## src/rtl/regfile_pkg.sv

```systemverilog
// regfile_pkg: shared sizes, constants and response-buffer state type for the register read port
package regfile_pkg;

    localparam int DATA_WIDTH = 32;
    localparam int ADDR_WIDTH = 5;
    localparam int NUM_REGS   = 32;
    localparam int ZERO_REG   = 0;

    // Encoding doubles as the buffer occupancy count
    typedef enum logic [1:0] {
        EMPTY = 2'd0,
        ONE   = 2'd1,
        FULL  = 2'd2
    } buf_state_t;

    // A register slot that really stores data: not the hardwired zero and inside the bank
    function automatic logic is_backed(input int addr, input int num_regs);
        return addr != ZERO_REG && addr < num_regs;
    endfunction

endpackage

```

## src/rtl/resp_fifo2.sv

```systemverilog
// resp_fifo2: two-entry in-order response buffer with occupancy state and head output
module resp_fifo2
    import regfile_pkg::*;
#(
    parameter int W = DATA_WIDTH
) (
    input  logic            clock,
    input  logic            reset,
    input  logic            push,
    input  logic            pop,
    input  logic [W-1:0]    push_data,
    output buf_state_t      state,
    output logic [W-1:0]    head
);

    logic [W-1:0] mem [2];
    logic         wr_ptr;
    logic         rd_ptr;
    logic         do_push;
    logic         do_pop;
    buf_state_t   state_next;

    assign do_push = push && state != FULL;
    assign do_pop  = pop && state != EMPTY;

    // Occupancy transitions: simultaneous push and pop leave ONE unchanged
    always_comb begin
        state_next = state;
        case (state)
            EMPTY:   state_next = do_push ? ONE : EMPTY;
            ONE:     state_next = do_push == do_pop ? ONE : (do_push ? FULL : EMPTY);
            FULL:    state_next = do_pop ? ONE : FULL;
            default: state_next = EMPTY;
        endcase
    end

    // State register and wrapping one-bit pointers
    always_ff @(posedge clock) begin
        if (reset) begin
            state  <= EMPTY;
            wr_ptr <= 1'b0;
            rd_ptr <= 1'b0;
        end else begin
            state <= state_next;
            if (do_push) wr_ptr <= ~wr_ptr;
            if (do_pop)  rd_ptr <= ~rd_ptr;
        end
    end

    // Entry storage; data is fixed once pushed so later register writes cannot touch it
    always_ff @(posedge clock) begin
        if (reset) begin
            mem[0] <= '0;
            mem[1] <= '0;
        end else if (do_push) begin
            mem[wr_ptr] <= push_data;
        end
    end

    assign head = state == EMPTY ? '0 : mem[rd_ptr];

endmodule

```

## src/rtl/regfile_read_port.sv

```systemverilog
// regfile_read_port: register bank with one write port and a handshaked, buffered read port
module regfile_read_port
    import regfile_pkg::*;
#(
    parameter int DATA_WIDTH = regfile_pkg::DATA_WIDTH,
    parameter int ADDR_WIDTH = regfile_pkg::ADDR_WIDTH,
    parameter int NUM_REGS   = regfile_pkg::NUM_REGS
) (
    input  logic                  clock,
    input  logic                  reset,
    input  logic                  writeEnable,
    input  logic [ADDR_WIDTH-1:0] writeAddr,
    input  logic [DATA_WIDTH-1:0] writeData,
    input  logic                  rdReqValid,
    output logic                  rdReqReady,
    input  logic [ADDR_WIDTH-1:0] rdAddr,
    output logic                  rdRespValid,
    input  logic                  rdRespReady,
    output logic [DATA_WIDTH-1:0] rdRespData
);

    logic [DATA_WIDTH-1:0] regs [NUM_REGS];
    logic                  wr_hit;
    logic                  rd_backed;
    logic                  accept;
    logic                  release_head;
    logic [DATA_WIDTH-1:0] rd_value;
    buf_state_t            buf_state;

    assign wr_hit       = writeEnable && is_backed(int'(writeAddr), NUM_REGS);
    assign rd_backed    = is_backed(int'(rdAddr), NUM_REGS);
    assign accept       = rdReqValid && rdReqReady;
    assign release_head = rdRespValid && rdRespReady;
    assign rdReqReady   = buf_state != FULL;
    assign rdRespValid  = buf_state != EMPTY;

    // Read mux: zero register and unbacked addresses read 0, same-cycle write is forwarded
    always_comb begin
        rd_value = '0;
        if (rd_backed)
            rd_value = wr_hit && writeAddr == rdAddr ? writeData : regs[rdAddr];
    end

    // Register bank write port
    always_ff @(posedge clock) begin
        if (reset) begin
            for (int i = 0; i < NUM_REGS; i++) regs[i] <= '0;
        end else if (wr_hit) begin
            regs[writeAddr] <= writeData;
        end
    end

    resp_fifo2 #(
        .W(DATA_WIDTH)
    ) u_resp_fifo (
        .clock     (clock),
        .reset     (reset),
        .push      (accept),
        .pop       (release_head),
        .push_data (rd_value),
        .state     (buf_state),
        .head      (rdRespData)
    );

endmodule

```

## config.mk

```make
export PLATFORM = asap7
export DESIGN_NAME = regfile_read_port
export DESIGN_NICKNAME = d
export VERILOG_FILES = /design/src/rtl/regfile_pkg.sv /design/src/rtl/resp_fifo2.sv /design/src/rtl/regfile_read_port.sv
export SDC_FILE = /design/constraint.sdc
export NUM_CORES = 2
export LEC_CHECK = 0
export ABC_AREA = 0
export BUFFER_PORTS_ARGS = -buffer_cell BUFx2_ASAP7_75t_R
export CORE_ASPECT_RATIO = 1.1
export CORE_MARGIN = 2.5
export CORE_UTILIZATION = 50
export CORNER = TC
export CTS_BUF_LIST = BUFx16f_ASAP7_75t_R
export DETAILED_ROUTE_END_ITERATION = 6
export PLACE_DENSITY = 0.77
export SYNTH_ARGS = -nofsm -noshare
export SYNTH_HDL_FRONTEND = slang
export SYNTH_SLANG_ARGS = --single-unit
```

## constraint.sdc

```tcl
# times in ps, capacitances in fF
create_clock -name clock -period 660 [get_ports clock]
set_input_delay 132 -clock clock [delete_from_list [all_inputs] [get_ports clock]]
set_output_delay 132 -clock clock [all_outputs]
set_load 2 [all_outputs]
```

# --- Yosys cells after proc, flatten, opt, wreduce, memory -nomap -nowiden ---
# Memory sizes are Yosys's and may differ from the RTL's. A register that Yosys moved wholly into a read port is not among the register bits.
# Index checks and enable logic that the tools add are counted.
totals:
  regBits: 4
  ram_bits: 1088
  inputBits: 47
  word_cells: 48
  memories: 2
memory_table:
  columns: ["memory", "words", "word_bits", "read_ports", "rd_clocked_by_memory_dff", "wr", "line_no", "source"]
  rows:
  - ["regs", 32, 32, 1, 0, 32, "regfile_read_port.sv:22", "logic [DATA_WIDTH-1:0] regs [NUM_REGS];"]
  - ["u_resp_fifo.mem", 2, 32, 1, 1, 2, "resp_fifo2.sv:16", "logic [W-1:0] mem [2];"]
op_classes:
  n_eq_ne: 5
  mux: 24
  bitwise_logic: 2
  reduce_logical: 12
ops:
  columns: ["operator", "n"]
  rows:
  - ["32-bit two-way mux", 5]
  - ["32-bit OR reduction", 2]
  - ["1-bit two-way mux", 14]
  - ["5-bit nonzero test", 2]
  - ["1-bit logical AND", 6]
  - ["2-bit two-way mux", 3]
  - ["2-bit case mux with 3 select lines", 1]
  - ["5-bit equality test", 1]
  - ["5-bit two-way mux", 1]
  - ["2-bit by 1-bit equality test with 1-bit output (second input constant)", 1]
  - ["2-bit equality test (second input constant)", 1]
  - ["2-bit zero test", 1]
  - ["2-bit != test (second input constant)", 1]
  - ["1-bit NOT", 2]
  - ["2-bit nonzero test", 1]
  - ["1-bit equality test", 1]

# --- Depth between registers and ports, before layout ---
depth:
  ltp_word: 8
  ltp_mapped: 10

# --- Modules after synthesis ---
# Synthesis repeated with hierarchy kept, for this count alone.
unflattened:
  hier_cells: 5656
  hier_area_um2: 759.458
by_module_without_submodules:
  columns: ["module", "n_inst", "cells_each", "area_per_inst_um2", "seq_area_each_um2"]
  rows:
  - ["regfile_read_port", 1, 5340, 717.365, 289.267]
  - ["resp_fifo2", 1, 316, 42.092, 20.120]

# --- Worst setup path before layout ---
# No wires, ideal clock.
synth_path:
  kind: "input to register"
  start: "input port writeAddr[2]"
  end: "memory u_resp_fifo.mem[1][10] (netlist bit)"
  arrival_ps: 368.4
  required_ps: 639.9
  path_slack_ps: 271.5
  path_stages: 8
  n_path_buf: 2
  path_cell_list: "BUFx4f OR5x1 NAND2x1 OR4x1 OR3x2 AND4x1 BUFx3 AO222x2"
synth_lines:
  columns: ["item", "line_no", "source"]
  rows:
  - ["start, declared", "regfile_read_port.sv:12", "input logic [ADDR_WIDTH-1:0] writeAddr,"]
  - ["end, declared", "resp_fifo2.sv:16", null]

==> qor.txt <==
DRC violations left: 0
CTS Sinks: 1061
Grt M4 use: 0.0321
Leakage: 783 nW
Critical path type: reg2out
DP Worst Slack: 117 ps
CORE AREA: 1500 um^2
Layout area overhead: 0.182%
Synth Instances: 5737
Longest Clk Path Bufs: 3
Fin Hold WS: 66.3 ps
Yosys cell types: 38
Grt M2 use: 0.266
Ys async rst share: 0
Most crowded layer after global routing: M2
Max-Cap Viols: 0
Finished Cell Area: 761 um^2
Syn Nets: 5784
Max IR drop VDD: 0.00353 V
Crit path DAT: 391 ps
Largest net degree at the start of global routing: 109
Skew final: 11.9 ps
Failing checks: max-slew violations
RePlAce Congestion: 0.582
Vias in the first global route: 44914
ANT nets after route: 0
Top post-synthesis cells by area: DFFHQNx1 41%, OAI21x1 15%, OA21x2 14%
DIE AREA: 1940 um^2
Worst slew pin tran: 354 ps
FP Rows: 150
Root Buffer: BUFx16f
Placed insts: 5682
WL M2: 6570 um
Die X: 42.2 um
CTS hold repair buffers: 0
CTS tree: built
WL M3: 9350 um
Post-route clock period utilization: 0.792
Relative slew slack: -0.107
Via count: 53174
M4 routed WL: 2660 um
Fmax: 1910 MHz
Total track usage: 0.113
Initial Util: 0.506
Tot Pwr: 3.63 mW
Placed inst area: 740 um^2
Synth Area per Inst: 0.132 um^2
H-tree depth: 2
CP Launch Type: register
Seq/Total Area, Yosys: 0.407
Grt M3 use: 0.236
Routed WL: 18900 um
Pre-antenna DRT Iters: 4
CP max FO: 32
Synth cell count leaders: 1063 x OA21x2, 1061 x DFFHQNx1, 957 x OAI21x1, 572 x NAND2x1, 533 x BUFx2
RSZ-0062 raised after global routing: false
Global-route wire length before repair: 27500 um
YS warnings: 1
Critical Path RT: 528 ps
CP Capture Type: primary output
Share of cells above drive strength 1: 0.360
Count leader, synth: OA21x2
FF+latch count, synth: 1061
Die Height: 45.9 um
Status: complete, but fails checks
Dpl hpwl: 11400 um
Power Density: 4770 nW/um^2
Syn Std Cell Area: 760 um^2
Final setup margin: 137 ps
Worst Hold Class: reg2reg
Worst skew pair latency: 94 ps
Overflow after GRT: 0
Synth area leader: DFFHQNx1
I/O pin cnt: 81
# setup viols final: 0
Layout Nets: 5409
Final hold vios: 0
CTS resizes: 0
Final worst path period need: 523 ps
Cts bufs inserted: 53
Top cell type's share of synthesized area: 0.407
Postcts setup bufs: 0
Fin. max-slew vios: 33
Setup TNS Final: 0 ps
Clk pin slew, worst setup/hold paths: 18 ps
Drt first-iter violations: 1433
Mean routed wirelength per cell: 3.28 um
Fin util: 0.507
Main synth FF type: DFFHQNx1
Port Buf Inserts: 80
Cell Count, Final, Fillers Out: 5778
Ant diodes: 0
Vias/cell: 9.20
## critical path: stages (launching register included)
cell	delay [ps]
DFFHQNx2	135
BUFx6f	50
NAND2x1	13
OA211x2	49
BUFx2	30
## flip-flops by register name, indices dropped and copies added (netlist names), named ones only
name and count:
u_resp_fifo.state 2, regs 992, u_resp_fifo.wr_ptr 1, u_resp_fifo.rd_ptr 1, u_resp_fifo.mem 64
## power breakdown
| group | switching, mW | leakage [nW] | internal, mW | total (mW) |
|---|---|---|---|---|
| clock | 0.679 | 31.0 | 0.595 | 1.27 |
| sequential | 0.0257 | 233 | 1.95 | 1.98 |
| combinational | 0.234 | 519 | 0.146 | 0.381 |
| total | 0.939 | 783 | 2.69 | 3.63 |
## metal layers
layer	part of all wire	vias to the layer above
M1	-	19084
M2	0.35	30044
M3	0.49	3762
M4	0.14	278
M5	0.018	6
M6	0.00095	0
M7	0	-
## cell type report
| cell class | instances | area, um^2 |
|---|---|---|
| well taps | 376 | 11.0 |
| clock buffers | 55 | 17.6 |
| clock inverters | 40 | 2.96 |
| flip-flops and latches | 1061 | 309 |
| repair buffers | 196 | 20.4 |
| multi-input cells | 3538 | 377 |
| inverters | 512 | 22.5 |
| fillers | 6984 | 741 |
## cells in the final DEF (no fill, tap or decap), drive strengths merged, types with 39 or more instances in the layout
master / n
OA21: 1063
AO21: 120
DFFHQN: 1061
OA211: 374
OR3: 93
AO222: 64
NAND2: 584
OR2: 39
AO33: 44
BUF: 251
OR4: 64
OAI21: 957
INV: 551
## cell families (layout without fill, tap and decap cells)
group | after synthesis | count (layout) | synth area share
compound gates | 2685 | 2685 | 0.395
xor+xnor | 6 | 6 | 0.00127
buf+inv | 1138 | 803 | 0.0963
flops | 1061 | 1061 | 0.407
simple gates | 847 | 847 | 0.100
## worst paths after layout
check                                       start                                   end  slack [ps]  cells past startpoint
setup reg to reg  u_resp_fifo.state[1]$_SDFF_PP0_  u_resp_fifo.mem[0][28]$_SDFFCE_PN0P_         302                      7
hold / removal          regs[10][1]$_SDFFCE_PN0P_             regs[10][1]$_SDFFCE_PN0P_          66                      2
hold reg to reg         regs[10][1]$_SDFFCE_PN0P_             regs[10][1]$_SDFFCE_PN0P_          66                      2
setup / recovery                         register                        rdRespData[28]         137                      4
Note: power is estimated with default switching activity, not from simulation.
